==> config.mk <==
export PLATFORM = ihp-sg13g2
export DESIGN_NAME = datapath_mc
export DESIGN_NICKNAME = d
export VERILOG_FILES = /design/src/rtl/datapath_mc.sv
export SDC_FILE = /design/constraint.sdc
export NUM_CORES = 1
export LEC_CHECK = 0
export ABC_AREA = 0
export BUFFER_PORTS_ARGS = -buffer_cell sg13g2_buf_2
export CORE_ASPECT_RATIO = 0.6
export CORE_MARGIN = 22
export CORE_UTILIZATION = 40
export DETAILED_ROUTE_END_ITERATION = 10
export HOLD_SLACK_MARGIN = 0.05
export PLACE_DENSITY_LB_ADDON = 0.2
export SYNTH_ARGS = -nofsm -noshare
export SYNTH_HDL_FRONTEND = slang
export SYNTH_SLANG_ARGS = --single-unit
==> constraint.sdc <==
create_clock -name clk -period 3.45 [get_ports clk]
set_input_delay 0.69 -clock clk [delete_from_list [all_inputs] [get_ports clk]]
set_output_delay 0.69 -clock clk [all_outputs]
set_load 0.005 [all_outputs]
==> src/rtl/datapath_mc.sv <==
// Multicycle register-file datapath: IDLE -> RDA -> RDB -> EXEC -> WB.
// Optional macro DATAPATH_MC_STATUS_EXT_EN enables the N and V status flags;
// without it only Z is produced and status[2:1] read as zero.
module datapath_mc #(
  parameter int WIDTH = 16,
  parameter int NREGS = 8,
  parameter int IMM_W = 5,
  localparam int RW   = $clog2(NREGS)
) (
  input  logic             clk,
  input  logic             rst_n,
  input  logic             start,
  input  logic             ext_load,
  input  logic [RW-1:0]    rd,
  input  logic [RW-1:0]    ra,
  input  logic [RW-1:0]    rb,
  input  logic [1:0]       alu_op,
  input  logic [1:0]       shift,
  input  logic             use_imm,
  input  logic             zero_a,
  input  logic [IMM_W-1:0] imm,
  input  logic [WIDTH-1:0] datapath_in,
  output logic             busy,
  output logic             done,
  output logic [WIDTH-1:0] datapath_out,
  output logic [2:0]       status
);

  localparam logic [2:0] S_IDLE = 3'd0;
  localparam logic [2:0] S_RDA  = 3'd1;
  localparam logic [2:0] S_RDB  = 3'd2;
  localparam logic [2:0] S_EXEC = 3'd3;
  localparam logic [2:0] S_WB   = 3'd4;

  logic [2:0]       r_state;
  logic             r_ext;
  logic [RW-1:0]    r_rd;
  logic [RW-1:0]    r_ra;
  logic [RW-1:0]    r_rb;
  logic [1:0]       r_op;
  logic [1:0]       r_shift;
  logic             r_use_imm;
  logic             r_zero_a;
  logic [IMM_W-1:0] r_imm;
  logic [WIDTH-1:0] r_din;

  logic [WIDTH-1:0] r_regs [NREGS];
  logic [WIDTH-1:0] r_a;
  logic [WIDTH-1:0] r_b;
  logic [WIDTH-1:0] r_c;
  logic [2:0]       r_status;

  logic [WIDTH-1:0] w_aop;
  logic [WIDTH-1:0] w_bsh;
  logic [WIDTH-1:0] w_bop;
  logic [WIDTH-1:0] w_res;
  logic [2:0]       w_status;
`ifdef DATAPATH_MC_STATUS_EXT_EN
  logic             w_v;
`endif

  // Sequencer and command latch; start is only honoured in IDLE.
  always_ff @(posedge clk or negedge rst_n) begin
    if (!rst_n) begin
      r_state   <= S_IDLE;
      r_ext     <= 1'b0;
      r_rd      <= '0;
      r_ra      <= '0;
      r_rb      <= '0;
      r_op      <= '0;
      r_shift   <= '0;
      r_use_imm <= 1'b0;
      r_zero_a  <= 1'b0;
      r_imm     <= '0;
      r_din     <= '0;
    end else begin
      case (r_state)
        S_IDLE: begin
          if (start) begin
            r_ext     <= ext_load;
            r_rd      <= rd;
            r_ra      <= ra;
            r_rb      <= rb;
            r_op      <= alu_op;
            r_shift   <= shift;
            r_use_imm <= use_imm;
            r_zero_a  <= zero_a;
            r_imm     <= imm;
            r_din     <= datapath_in;
            r_state   <= ext_load ? S_WB : S_RDA;
          end
        end
        S_RDA:   r_state <= S_RDB;
        S_RDB:   r_state <= S_EXEC;
        S_EXEC:  r_state <= S_WB;
        S_WB:    r_state <= S_IDLE;
        default: r_state <= S_IDLE;
      endcase
    end
  end

  // Operand registers A/B, result C and flags, each loaded only in its own state.
  always_ff @(posedge clk or negedge rst_n) begin
    if (!rst_n) begin
      r_a      <= '0;
      r_b      <= '0;
      r_c      <= '0;
      r_status <= '0;
    end else begin
      if (r_state == S_RDA) r_a <= r_regs[r_ra];
      if (r_state == S_RDB) r_b <= r_regs[r_rb];
      if (r_state == S_EXEC) begin
        r_c      <= w_res;
        r_status <= w_status;
      end
    end
  end

  // Register file: single write port in WB, reads are combinational.
  always_ff @(posedge clk or negedge rst_n) begin
    if (!rst_n) begin
      for (int unsigned i = 0; i < NREGS; i++) r_regs[i] <= '0;
    end else if (r_state == S_WB) begin
      r_regs[r_rd] <= r_ext ? r_din : r_c;
    end
  end

  // Operand selection, B pre-shift, ALU and flag generation.
  always_comb begin
    w_aop = r_zero_a ? '0 : r_a;
    case (r_shift)
      2'b01:   w_bsh = {r_b[WIDTH-2:0], 1'b0};
      2'b10:   w_bsh = {1'b0, r_b[WIDTH-1:1]};
      2'b11:   w_bsh = {r_b[WIDTH-1], r_b[WIDTH-1:1]};
      default: w_bsh = r_b;
    endcase
    w_bop = r_use_imm ? {{(WIDTH-IMM_W){1'b0}}, r_imm} : w_bsh;
    case (r_op)
      2'b00:   w_res = w_aop + w_bop;
      2'b01:   w_res = w_aop - w_bop;
      2'b10:   w_res = w_aop & w_bop;
      default: w_res = ~w_bop;
    endcase
`ifdef DATAPATH_MC_STATUS_EXT_EN
    case (r_op)
      2'b00:   w_v = (w_aop[WIDTH-1] == w_bop[WIDTH-1]) && (w_res[WIDTH-1] != w_aop[WIDTH-1]);
      2'b01:   w_v = (w_aop[WIDTH-1] != w_bop[WIDTH-1]) && (w_res[WIDTH-1] != w_aop[WIDTH-1]);
      default: w_v = 1'b0;
    endcase
    w_status = {w_v, w_res[WIDTH-1], (w_res == '0)};
`else
    w_status = {2'b00, (w_res == '0)};
`endif
  end

  assign busy         = (r_state != S_IDLE);
  assign done         = (r_state == S_WB);
  assign datapath_out = r_c;
  assign status       = r_status;

endmodule

-- Word-level counts from Yosys, hierarchy flattened
Index checks and enable logic that the tools add are counted.
- register bits after elaboration: 217
- bits in latches: 0
- memory bits (writable): 0
- bits in read-only memories: 0
- input port bits: 40
- memories kept: 0
- add/sub/neg operators: 2
- multipliers: 0
- divide/modulo/power cells: 0
- order comparisons: 4
- equal/unequal tests: 10
- shifts and indexed selects: 0
- muxes and demuxes: 17
- bitwise operators: 5
- reductions and logical operators: 6
- operators by type and width (operator ; count):
    128-bit bitwise mux ; 1
    16-bit two-way mux ; 8
    16-bit binary-select mux with 3-bit select ; 2
    16-bit one-hot mux with 3 select lines ; 2
    16-bit demux with 3-bit select ; 1
    16-bit adder ; 1
    16-bit bitwise AND ; 1
    16-bit zero test ; 1
    16-bit inverter ; 1
    16-bit subtractor ; 1
    4-bit greater-or-equal comparator, second input constant ; 3
    3-bit inverter with 4-bit output ; 3
    3-bit one-hot mux with 4 select lines ; 1
    2-bit == test, second input constant ; 3
    3-bit by 2-bit == test with 1-bit output, second input constant ; 2
    3-bit two-way mux ; 2
    2-bit by 1-bit == test with 1-bit output, second input constant ; 2
    4-bit by 1-bit < comparator with 1-bit output, second input constant ; 1
    3-bit by 1-bit == test with 1-bit output, second input constant ; 1
    3-bit == test, second input constant ; 1
    3-bit zero test ; 1
    3-bit nonzero test ; 1
    2-bit zero test ; 1
    2-bit != test, second input constant ; 1
    2 further kinds ; 2

-- Longest topological paths before layout
Gate-level depths: netlist of the first run.
- word-level depth: 6
- mapped depth: 23

-- Worst setup path after synthesis of the first run
No wires, ideal clock.
- path kind: register -> register
- start point: register r_shift[1]
- end point: register r_status[0], in the netlist status[0]
- arrival time: 2.499 ns
- data required time: 3.321 ns
- path slack: 0.822 ns
- cell stages (with the launch flop): 22
- period minus slack after synthesis: 2.628 ns
- cells stage by stage: dfrbpq_1 > buf_16 > nor2b_2 > a22oi_1 > buf_1 > a22oi_1 > buf_8 > and4_1 > buf_4 > nand3_1 > a221oi_1 > buf_2 > and2_1 > buf_1 > nor2b_1 > a21o_1 > o21ai_1 > buf_4 > mux2_1 > nor4_1 > nand4_1 > o21ai_1
- word-level cells in the longest chain between the ends: 6
- elaborated cells between the ends (all ways): 11
- ends and longest elaborated chain (item ; line ; source):
    start, declared ; 41 ; logic [1:0] r_shift;
    start signal, assigned ; 85 ; r_shift <= shift;
    2-bit == test or 2-bit by 1-bit == test with 1-bit output (tied branches) ; 131 ; case (r_shift)
    16-bit one-hot mux with 3 select lines (*) ; 131 ;
    16-bit two-way mux (*) ; 137 ; w_bop = r_use_imm ? {{(WIDTH-IMM_W){1'b0}}, r_imm} : w_bsh;
    16-bit subtractor, or another cell as far along ; 140 ; 2'b01: w_res = w_aop - w_bop;
    16-bit one-hot mux with 3 select lines (*) ; 138 ; case (r_op)
    16-bit zero test (*) ; 152 ; w_status = {2'b00, (w_res == '0)};
    end signal, assigned ; 114 ; r_status <= w_status;
    end, declared ; 51 ; logic [2:0] r_status;
Every way passes the cells marked *; elsewhere a longest branch is shown, timed or not.
A chain may end at the register's enable or synchronous reset.

-- Worst setup path after layout of the first run
- start point: register r_shift[0]
- end point: register r_status[0], in the netlist status[0]
The elaborated chain is that of the path after synthesis.

==> insert_results.sql, run 1 <==
INSERT INTO impl_metrics (metric_group, metric, value, unit) VALUES
('die', 'i_o_pin_total', '61', ''),
('yosys', 'synth.yosys.seq_area_share', '40.82', '%'),
('placement', 'detailed_place_hpwl', '47850', 'µm'),
('critical_path', 'rr_startpoint', 'r_shift[0]$_DFFE_PN0P_', ''),
('global_routing', 'grt_most_used_layer', 'Metal2', ''),
('route', 'drtIter0Drc', '466', ''),
('route', 'detail_route.vias_per_cell', '6.987', ''),
('critical_path', 'rr_worst_depth', '16', ''),
('clock_tree', 'clkSinkCount', '217', ''),
('layout', 'finalNetCount', '1791', ''),
('route', 'route.layer.metal2.wl', '26790', 'µm'),
('critical_path', 'crit_path_cells', 'buf_2, mux2_1, mux2_1, a22oi_1, nand4_1, a221oi_1, buf_1, nand2_1, and4_2, nor2b_1, a21o_1, o21ai_1, mux2_1, nor4_1, nand4_1, o21ai_1', ''),
('route', 'detail_route.drc_violations', '0', ''),
('placement', 'io_port_bufs', '58', ''),
('global_routing', 'wire_length_of_the_first_global_routing_pass', '91170', 'µm'),
('global_routing', 'grt_metal4_use', '0.1376', '%'),
('placement', 'detailedPlace.worstSlack', '0.1164', 'ns'),
('sta', 'finalWorstSetupSlack', '0.2245', 'ns'),
('sta', 'period_minus_slack', '3.225', 'ns'),
('die', 'die_width', '373.4', 'µm'),
('yosys', 'synth_top_area_cell', 'sg13g2_dfrbpq_1', ''),
('yosys', 'synth_area_per_cell', '15.76', 'µm²'),
('route', 'dr.pass1.iters', '5', ''),
('critical_path', 'critical_path.slowest_cell', 'sg13g2_a221oi_1', ''),
('yosys', 'yosys_register_bits', '217', ''),
('sta', 'endpoints_failing_hold', '0', ''),
('die', 'dieHeight', '241.7', 'µm'),
('critical_path', 'worstSetupStartpointType', 'flop', ''),
('critical_path', 'critical-path-top-cell-by-count', 'sg13g2_mux2_1', ''),
('flow_run', 'drv_cap', '0', ''),
('critical_path', 'max_stage_delay', '0.23', 'ns'),
('critical_path', 'worst-endpoint-arrival', '3.35', 'ns'),
('clock_tree', 'ctsHtreeMaxLevel', '2', ''),
('global_routing', 'grt.metal3_usage', '16.72', '%'),
('global_routing', 'grt_max_degree', '9', ''),
('sta', 'timing_worst_slew_pin_value', '0.5168', 'ns'),
('die', 'placementRows', '52', ''),
('sta', 'slew_headroom', '79.39', '%'),
('critical_path', 'worst_ep_required_time', '3.57', 'ns'),
('clock_tree', 'cts_inserted_buffers', '33', ''),
('clock_tree', 'clkLatencyLatePin', '0.26', 'ns'),
('layout', 'mostFrequentLayoutCell', 'sg13g2_dfrbpq_1', ''),
('worst_hold_path', 'hold_start', 'datapath_out[5]$_DFFE_PN0P_', ''),
('die', 'fp.dieArea', '0.09024', 'mm²'),
('critical_path', 'worst_r2r_endpoint', 'status[0]$_DFFE_PN0P_', ''),
('global_routing', 'first_global_vias', '12950', ''),
('clock_tree', 'cts_root_buffer', 'sg13g2_buf_16', ''),
('sta', 'final.hold.worst_slack', '0.2890', 'ns'),
('sta', 'pins_over_their_fanout_limit', '0', ''),
('layout', 'commonest_non_fill_non_tap_cells_in_the_layout', '216 x sg13g2_dfrbpq_1, 205 x sg13g2_a21oi_1, 192 x sg13g2_buf_1', ''),
('route', 'dr_wl_metal4', '1134', 'µm'),
('route', 'postRouteWirelength', '60020', 'µm'),
('global_routing', 'gr-total-overflow', '0', ''),
('critical_path', 'critical_path_buffer_and_inverter_count', '2', ''),
('worst_hold_path', 'hold_end', 'datapath_out[5]$_DFFE_PN0P_', ''),
('worst_hold_path', 'timing.hold.worst.class', 'flop to flop', ''),
('route', 'average_wire_per_standard_cell', '34.28', 'µm'),
('layout', 'final_cell_area', '0.02802', 'mm²'),
('critical_path', 'worst-path-max-fanout', '7', ''),
('clock_tree', 'maximum_clock_path_buffer_count', '3', ''),
('layout', 'flow.area_growth_from_synthesis', '7.586', '%'),
('clock_tree', 'tritoncts', 'built', ''),
('critical_path', 'critical_path_class', 'flop to flop', ''),
('sta', 'number_of_setup_violations_in_the_final_report', '0', ''),
('run_status', 'outcome', 'finished clean', ''),
('global_routing', 'track_usage', '8.576', '%'),
('sta', 'slew_violations', '0', ''),
('route', 'metal3_wirelength', '32000', 'µm'),
('yosys', 'synth-warning-count', '1', ''),
('critical_path', 'critPathTopFamily', 'simple AND/OR/NAND/NOR gates', ''),
('yosys', 'yosysUniqueCellTypes', '39', '');
[tightest hold or removal path: stages (launching register included)]
cell	delay (ns)
sg13g2_dfrbpq_1	0.18
sg13g2_nand2_1	0.04
sg13g2_o21ai_1	0.04
[area by class of cell]
cell class / instances / area (µm²)
clock buffers: 34 / 1542
clock inverters: 1 / 5.443
fillers: 3904 / 36700
inverters: 33 / 181.4
multi-input cells: 1196 / 13550
flip-flops and latches: 217 / 10630
tie cells: 2 / 14.52
repair buffers: 268 / 2094
[synthesized netlist by cell type (all sizes together)]
cell and number:
nand2b 14, mux4 64, and4 10, dfrbpq 217
inv 33, nor3 50, nor4 18, xor2 2
and3 11, nand2 164, or3 9, a21oi 210
nor2 184, tielo 1, o21ai 127, nand3 41
mux2 79, or4 5, a22oi 29, and2 28
xnor2 19, buf 206, a221oi 22, a21o 26
nand3b 4, nand4 16, or2 5, nor2b 59
[how the worst max path moves through the flow]
stage | to | slack, ns | cells past startpoint | start
floorplan | status[0]$_DFFE_PN0P_ | 0.82 | 21 | r_shift[1]$_DFFE_PN0P_
global placement | status[0]$_DFFE_PN0P_ | 0.13 | 16 | r_shift[1]$_DFFE_PN0P_
detailed placement | status[0]$_DFFE_PN0P_ | 0.12 | 17 | r_shift[1]$_DFFE_PN0P_
CTS | status[0]$_DFFE_PN0P_ | 0.07 | 17 | r_shift[1]$_DFFE_PN0P_
global route | status[0]$_DFFE_PN0P_ | -0.03 | 18 | r_shift[0]$_DFFE_PN0P_
finish | status[0]$_DFFE_PN0P_ | 0.22 | 16 | r_shift[0]$_DFFE_PN0P_
[per-layer routing]
| metal | up-vias | share of wire (%) |
|---|---|---|
| Metal1 | 6211 | - |
| Metal2 | 5840 | 45 |
| Metal3 | 182 | 53 |
| Metal4 | 2 | 1.9 |
| Metal5 | - | 0.16 |
[sequential cells by signal, summed over array words and instances, names as in the netlist, 5 cells and up]
register,count
r_imm,5
datapath_out,16
r_b,16
r_din,16
r_regs,128
r_a,16
[cells by family after synthesis]
group                     share of synthesized area, %
and+or+nand+nor                                  20.27
AOI/OAI and AO/OA                                15.55
buffers and inverters                            7.308
muxes                                            14.87
xor gates and xnor gates                         1.170
DFF                                              40.82
other                                          0.02787
[repair_timing]
action,4_1_cts,5_1_grt
resized for setup,0,17
setup buffers,0,20
endpoints found under the setup margin,0,2
hold buffers,0,0
[metrics by stage]
| stage | utilization (%) | cells | TNS (ns) |
|---|---|---|---|
| after floorplan | - | 1654 | 0 |
| after global placement | 40.56 | 1696 | 0 |
| after detailed placement | 40.56 | 1696 | 0 |
| after CTS | 42.95 | 1731 | 0 |
| after global routing | 43.29 | 1751 | -0.02912 |
| final | 43.29 | 1751 | 0 |
Power of run 1 is left out: the tool's default activity adds up to more than one toggle a clock period on the data nets, which glitch-free logic cannot reach.
==> run 2, diff against run 1 <==
--- a/config.mk
+++ b/config.mk
@@ -10,9 +10,11 @@
 export CORE_ASPECT_RATIO = 0.6
 export CORE_MARGIN = 22
 export CORE_UTILIZATION = 40
+export CTS_BUF_LIST = sg13g2_buf_16
 export DETAILED_ROUTE_END_ITERATION = 10
 export HOLD_SLACK_MARGIN = 0.05
 export PLACE_DENSITY_LB_ADDON = 0.2
+export RECOVER_POWER = 50
 export SYNTH_ARGS = -nofsm -noshare
 export SYNTH_HDL_FRONTEND = slang
 export SYNTH_SLANG_ARGS = --single-unit
==> insert_results.sql, run 2 (synthesis gave the netlist of run 1 again) <==
INSERT INTO impl_metrics (metric_group, metric, value, unit) VALUES
('global_routing', 'first_global_vias', '12950', ''),
('worst_hold_path', 'hold_start', 'datapath_out[5]$_DFFE_PN0P_', ''),
('critical_path', 'worst_r2r_endpoint', 'status[0]$_DFFE_PN0P_', ''),
('route', 'metal3_wirelength', '32000', 'µm'),
('die', 'die_width', '373.4', 'µm'),
('die', 'initial_core_utilization', '40.24', '%'),
('sta', 'period_minus_slack', '3.235', 'ns'),
('clock_tree', 'maximum_clock_path_buffer_count', '3', ''),
('layout', 'commonest_non_fill_non_tap_cells_in_the_layout', '216 x sg13g2_dfrbpq_1, 215 x sg13g2_buf_1, 205 x sg13g2_a21oi_1', ''),
('route', 'detail_route.drc_violations', '0', ''),
('worst_hold_path', 'timing.hold.worst.class', 'flop to flop', ''),
('global_routing', 'grt_max_degree', '9', ''),
('critical_path', 'rr_startpoint', 'r_shift[0]$_DFFE_PN0P_', ''),
('clock_tree', 'cts_inserted_buffers', '33', ''),
('route', 'maxUsedRoutingLayer', 'Metal5', ''),
('sta', 'endpoints_failing_hold', '0', ''),
('global_routing', 'track_usage', '8.576', '%'),
('die', 'placementRows', '52', ''),
('critical_path', 'crit_path_cells', 'buf_2, mux2_1, mux2_1, a22oi_1, and4_2, nand3_1, a221oi_1, buf_1, and2_1, nor2b_1, a21o_1, o21ai_1, mux2_1, nor4_1, nand4_1, o21ai_1', ''),
('placement', 'detailed_place_hpwl', '47850', 'µm'),
('critical_path', 'worst_ep_required_time', '3.57', 'ns'),
('clock_tree', 'holdBufCountCts', '0', ''),
('clock_tree', 'tritoncts', 'built', ''),
('route', 'dr_wl_metal4', '1215', 'µm'),
('critical_path', 'critical-path-top-cell-by-count', 'sg13g2_mux2_1', ''),
('layout', 'mostFrequentLayoutCell', 'sg13g2_dfrbpq_1', ''),
('global_routing', 'gr-total-overflow', '0', ''),
('route', 'dr.pass1.iters', '5', ''),
('die', 'tap-cell-count', '0', ''),
('route', 'postRouteWirelength', '60010', 'µm'),
('placement', 'io_port_bufs', '58', ''),
('critical_path', 'worstSetupStartpointType', 'flop', ''),
('route', 'route.vias.total', '12208', ''),
('critical_path', 'endpoint', 'status[0]$_DFFE_PN0P_', ''),
('die', 'dieHeight', '241.7', 'µm'),
('route', 'ant_nets', '0', ''),
('sta', 'timing_worst_slew_pin_value', '0.5180', 'ns'),
('die', 'fp.coreArea', '0.06472', 'mm²'),
('sta', 'fin_crit_sh', '93.77', '%'),
('run_status', 'outcome', 'finished clean', ''),
('critical_path', 'max_stage_delay', '0.29', 'ns'),
('route', 'average_wire_per_standard_cell', '34.27', 'µm'),
('layout', 'antenna_cells_inserted', '0', ''),
('layout', 'drive_above_1_share', '6.511', '%'),
('clock_tree', 'clkLatencyLatePin', '0.26', 'ns'),
('placement', 'detailedPlace.worstSlack', '0.1164', 'ns'),
('layout', 'finalNetCount', '1791', ''),
('flow_run', 'drv_cap', '0', ''),
('global_routing', 'grt_antenna_before_repair', '0', ''),
('critical_path', 'worst-endpoint-arrival', '3.36', 'ns'),
('sta', 'slew_violations', '0', ''),
('sta', 'finalSetupTns', '0', 'ns'),
('clock_tree', 'ctsHtreeMaxLevel', '2', ''),
('global_routing', 'wire_length_of_the_first_global_routing_pass', '91170', 'µm'),
('die', 'i_o_pin_total', '61', ''),
('clock_tree', 'cts_root_buffer', 'sg13g2_buf_16', ''),
('sta', 'worst_clock_skew', '0.007250', 'ns'),
('die', 'fp.dieArea', '0.09024', 'mm²'),
('layout', 'top_register', 'r_regs', ''),
('sta', 'pins_over_their_fanout_limit', '0', ''),
('layout', 'largest_register_ff_count', '128', ''),
('sta', 'finalWorstSetupSlack', '0.2150', 'ns'),
('layout', 'flow.area_growth_from_synthesis', '7.426', '%'),
('critical_path', 'critical_path_class', 'flop to flop', ''),
('critical_path', 'setup.worst_path.end_class', 'flop', ''),
('critical_path', 'worst-path-max-fanout', '7', ''),
('placement', 'finalWeightedCongestion', '0.4928', ''),
('clock_tree', 'clkSinkCount', '217', ''),
('route', 'route.layer.metal2.wl', '26700', 'µm'),
('clock_tree', 'clkSlewWorstSetupHoldPaths', '0.03', 'ns'),
('sta', 'number_of_setup_violations_in_the_final_report', '0', ''),
('sta', 'slew_headroom', '79.34', '%'),
('critical_path', 'critPathLaunch', 'r_shift[0]$_DFFE_PN0P_', ''),
('route', 'drtIter0Drc', '501', ''),
('critical_path', 'rr_worst_depth', '16', ''),
('sta', 'clock.fmax', '309.1', 'MHz'),
('critical_path', 'critical_path.slowest_cell', 'sg13g2_and4_2', ''),
('critical_path', 'reg2reg_slack', '0.22', 'ns'),
('route', 'detail_route.vias_per_cell', '6.972', '');
==> run 2: cell types whose count changed in the layout (fill, tap and decap cells not counted) <==
cell and change:
sg13g2_buf_1 +23, sg13g2_buf_2 -23
==> run 2: metrics by stage <==
stage / cell area [µm²] / instances / hold WS, ns / util, %
floorplan: 26050 / 1654 / 0.2699 / -
global placement: 26250 / 1696 / 0.2821 / 40.56
detailed placement: 26250 / 1696 / 0.2828 / 40.56
CTS: 27800 / 1731 / 0.2907 / 42.95
global route: 27980 / 1751 / 0.3116 / 43.23
finish: 27980 / 1751 / 0.2883 / 43.23
==> run 2: worst min-delay path by stage <==
| stage | end | slack [ns] | cells past startpoint |
|---|---|---|---|
| final | datapath_out[5]$_DFFE_PN0P_ | 0.29 | 2 |
| after global routing | r_regs[106]$_DFFE_PN0P_ | 0.31 | 2 |
| after CTS | datapath_out[5]$_DFFE_PN0P_ | 0.29 | 2 |
| after detailed placement | status[0]$_DFFE_PN0P_ | 0.28 | 2 |
| after global placement | r_regs[105]$_DFFE_PN0P_ | 0.28 | 2 |
| after floorplan | status[0]$_DFFE_PN0P_ | 0.27 | 2 |
==> run 2: final cells by class <==
cell class                 instances  area (µm²)
inverter                          33       181.4
sequential                       217       10630
fill                            3914       36740
multi-input combinational       1196       13550
tie                                2       14.52
timing repair buffer             268        2052
clock inverter                     1       5.443
clock buffer                      34        1542
==> run 2: critical path, delay by kind of cell (launching register included) <==
kind	cells	cell delay, ns
buf+inv	2	0.31
simple gates	6	1.07
flops	1	0.22
mux	3	0.59
compound gates	5	0.90
==> run 2: per-layer routing <==
layer / track usage (%) / vias to the layer above
Metal1: - / 6214
Metal2: 17.37 / 5799
Metal3: 16.72 / 189
Metal4: 0.1376 / 6
Metal5: 0.04923 / -
==> run 2: timing repair <==
item                                   CTS  global route
endpoints found under the hold margin    0             0
resized for setup                        0            17
setup buffers                            0            20
setup endpoints to repair                0             2
Power of run 2 is left out for the same reason.
==> run 3, diff against run 2 <==
--- a/config.mk
+++ b/config.mk
@@ -8,10 +8,10 @@
 export ABC_AREA = 0
 export BUFFER_PORTS_ARGS = -buffer_cell sg13g2_buf_2
 export CORE_ASPECT_RATIO = 0.6
-export CORE_MARGIN = 22
 export CORE_UTILIZATION = 40
 export CTS_BUF_LIST = sg13g2_buf_16
 export DETAILED_ROUTE_END_ITERATION = 10
+export GPL_TIMING_DRIVEN = 0
 export HOLD_SLACK_MARGIN = 0.05
 export PLACE_DENSITY_LB_ADDON = 0.2
 export RECOVER_POWER = 50
==> insert_results.sql, run 3 (synthesis gave the netlist of run 1 again) <==
INSERT INTO impl_metrics (metric_group, metric, value, unit) VALUES
('critical_path', 'reg2reg_slack', '0.12', 'ns'),
('die', 'i_o_pin_total', '61', ''),
('layout', 'mostFrequentLayoutCell', 'sg13g2_buf_1', ''),
('sta', 'fin_crit_sh', '96.45', '%'),
('worst_hold_path', 'hold_end', 'status[0]$_DFFE_PN0P_', ''),
('global_routing', 'gr-total-overflow', '0', ''),
('run_status', 'outcome', 'finished clean', ''),
('route', 'average_wire_per_standard_cell', '39.45', 'µm'),
('clock_tree', 'cts_inserted_buffers', '33', ''),
('global_routing', 'grt_max_degree', '9', ''),
('critical_path', 'critPathTopFamily', 'buffers and inverters', ''),
('die', 'fp.dieArea', '0.08479', 'mm²'),
('route', 'dr.pass1.iters', '5', ''),
('clock_tree', 'tritoncts', 'built', ''),
('die', 'dieHeight', '232.7', 'µm'),
('route', 'detail_route.vias_per_cell', '6.947', ''),
('critical_path', 'critical_path.slowest_cell', 'sg13g2_buf_1', ''),
('critical_path', 'worst-path-max-fanout', '8', ''),
('global_routing', 'first_global_vias', '13943', ''),
('die', 'placementRows', '51', ''),
('critical_path', 'worst_ep_required_time', '3.58', 'ns'),
('placement', 'detailed_place_hpwl', '61240', 'µm'),
('critical_path', 'max_stage_delay', '0.28', 'ns'),
('die', 'initial_core_utilization', '41.09', '%'),
('sta', 'slew_headroom', '78.28', '%'),
('layout', 'top_register', 'r_regs', ''),
('critical_path', 'critical_path_class', 'flop to flop', ''),
('sta', 'timing_worst_slew_pin_value', '0.5445', 'ns'),
('clock_tree', 'clkSlewWorstSetupHoldPaths', '0.03', 'ns'),
('critical_path', 'critical-path-top-cell-by-count', 'sg13g2_buf_1', ''),
('route', 'drtIter0Drc', '723', ''),
('worst_hold_path', 'whs_path_depth', '2', ''),
('flow_run', 'drv_cap', '0', ''),
('placement', 'io_port_bufs', '58', ''),
('layout', 'finalNetCount', '1967', ''),
('route', 'postRouteWirelength', '76010', 'µm'),
('global_routing', 'track_usage', '11.46', '%'),
('route', 'dr_wl_metal4', '2111', 'µm'),
('worst_hold_path', 'timing.hold.worst.class', 'flop to flop', ''),
('critical_path', 'rr_startpoint', 'r_op[0]$_DFFE_PN0P_', ''),
('clock_tree', 'ctsHtreeMaxLevel', '2', ''),
('layout', 'commonest_non_fill_non_tap_cells_in_the_layout', '343 x sg13g2_buf_1, 216 x sg13g2_dfrbpq_1, 200 x sg13g2_a21oi_1', ''),
('clock_tree', 'cts_root_buffer', 'sg13g2_buf_16', ''),
('sta', 'clock.fmax', '300.5', 'MHz'),
('clock_tree', 'maximum_clock_path_buffer_count', '3', ''),
('route', 'ant_nets', '0', ''),
('global_routing', 'wire_length_of_the_first_global_routing_pass', '109700', 'µm'),
('die', 'tap-cell-count', '0', ''),
('critical_path', 'crit_path_cells', 'buf_2, buf_1, buf_1, buf_1, buf_2, buf_1, buf_1, buf_1, buf_1, o21ai_1, a221oi_1, nand4_1, nor4_2, nand4_1, o21ai_1', ''),
('route', 'detail_route.drc_violations', '0', ''),
('sta', 'slew_violations', '0', ''),
('sta', 'period_minus_slack', '3.328', 'ns'),
('worst_hold_path', 'hold_start', 'status[0]$_DFFE_PN0P_', ''),
('layout', 'largest_register_ff_count', '128', ''),
('clock_tree', 'clkLatencyLatePin', '0.27', 'ns'),
('critical_path', 'worst_r2r_endpoint', 'status[0]$_DFFE_PN0P_', ''),
('route', 'route.layer.metal2.wl', '30150', 'µm'),
('critical_path', 'worst-endpoint-arrival', '3.46', 'ns'),
('sta', 'final.hold.worst_slack', '0.2895', 'ns'),
('sta', 'number_of_setup_violations_in_the_final_report', '0', ''),
('die', 'fp.coreArea', '0.06339', 'mm²'),
('sta', 'endpoints_failing_hold', '0', ''),
('critical_path', 'rr_worst_depth', '15', ''),
('clock_tree', 'clkSinkCount', '217', ''),
('critical_path', 'critical_path_buffer_and_inverter_count', '9', ''),
('layout', 'drive_above_1_share', '8.874', '%'),
('placement', 'finalWeightedCongestion', '0.5145', ''),
('route', 'route.vias.total', '13387', ''),
('critical_path', 'setup.worst_path.end_class', 'flop', ''),
('layout', 'flow.area_growth_from_synthesis', '13.76', '%'),
('route', 'metal3_wirelength', '43280', 'µm'),
('global_routing', 'grt_antenna_before_repair', '0', ''),
('critical_path', 'worstSetupStartpointType', 'flop', ''),
('layout', 'antenna_cells_inserted', '0', ''),
('sta', 'worst_clock_skew', '0.01533', 'ns'),
('sta', 'pins_over_their_fanout_limit', '0', ''),
('die', 'die_width', '364.4', 'µm');
## run 3: cell count changes in the layout (fill, tap and decap cells not counted), sizes merged
cell / previous run / this run
buf: 302 / 478
## run 3: what timing repair did
action,CTS,global route
pin swaps,16,33
hold endpoints to repair,0,0
endpoints found under the setup margin,3,4
hold buffers,0,0
setup buffers,29,20
gates resized for setup,21,29
## run 3: worst max-delay path by stage
stage,start,cells after the start,endpoint
floorplan,r_shift[1]$_DFFE_PN0P_,21,status[0]$_DFFE_PN0P_
global placement,r_shift[1]$_DFFE_PN0P_,17,status[0]$_DFFE_PN0P_
detailed placement,r_shift[0]$_DFFE_PN0P_,22,status[0]$_DFFE_PN0P_
CTS,r_shift[0]$_DFFE_PN0P_,27,status[0]$_DFFE_PN0P_
global route,r_shift[0]$_DFFE_PN0P_,28,datapath_out[14]$_DFFE_PN0P_
finish,r_op[0]$_DFFE_PN0P_,15,status[0]$_DFFE_PN0P_
## run 3: cell type report
type | instances | area (µm²)
Inverter | 33 | 181.4
Multi-Input combinational cell | 1196 | 13620
Timing Repair Buffer | 240 | 1931
Tie cell | 2 | 14.52
Fill cell | 3801 | 33760
Clock inverter | 1 | 5.443
Sequential cell | 217 | 10630
Clock buffer | 34 | 1542
Buffer | 204 | 1706
## run 3: per-layer routing
layer	share of wire, %	global-route usage, %	vias up
Metal5	0.61	0.1293	-
Metal4	2.8	0.09464	29
Metal3	57	24.18	423
Metal2	40	20.84	6350
Metal1	-	-	6585
## run 3: metrics by stage
stage / setup WS (ns) / cell area, µm² / instances / setup TNS [ns] / utilization (%)
after floorplan: 0.8222 / 26050 / 1654 / 0 / -
after global placement: -0.4317 / 26580 / 1712 / -46.62 / 41.93
after detailed placement: -0.7519 / 27570 / 1849 / -0.9915 / 43.50
after CTS: -0.006145 / 29430 / 1913 / -0.006145 / 46.43
after global routing: -0.03531 / 29630 / 1927 / -0.05681 / 46.74
final: 0.1225 / 29630 / 1927 / 0 / 46.74
## run 3: worst register-to-register path: stages (launching register included)
cell and delay [ns]:
sg13g2_dfrbpq_1 0.17, sg13g2_buf_2 0.12, sg13g2_buf_1 0.14, sg13g2_buf_1 0.28, sg13g2_buf_1 0.26, sg13g2_buf_2 0.26
sg13g2_buf_1 0.18, sg13g2_buf_1 0.26, sg13g2_buf_1 0.18, sg13g2_buf_1 0.24, sg13g2_o21ai_1 0.13, sg13g2_a221oi_1 0.24
sg13g2_nand4_1 0.20, sg13g2_nor4_2 0.23, sg13g2_nand4_1 0.19, sg13g2_o21ai_1 0.12
Power of run 3 is left out for the same reason.
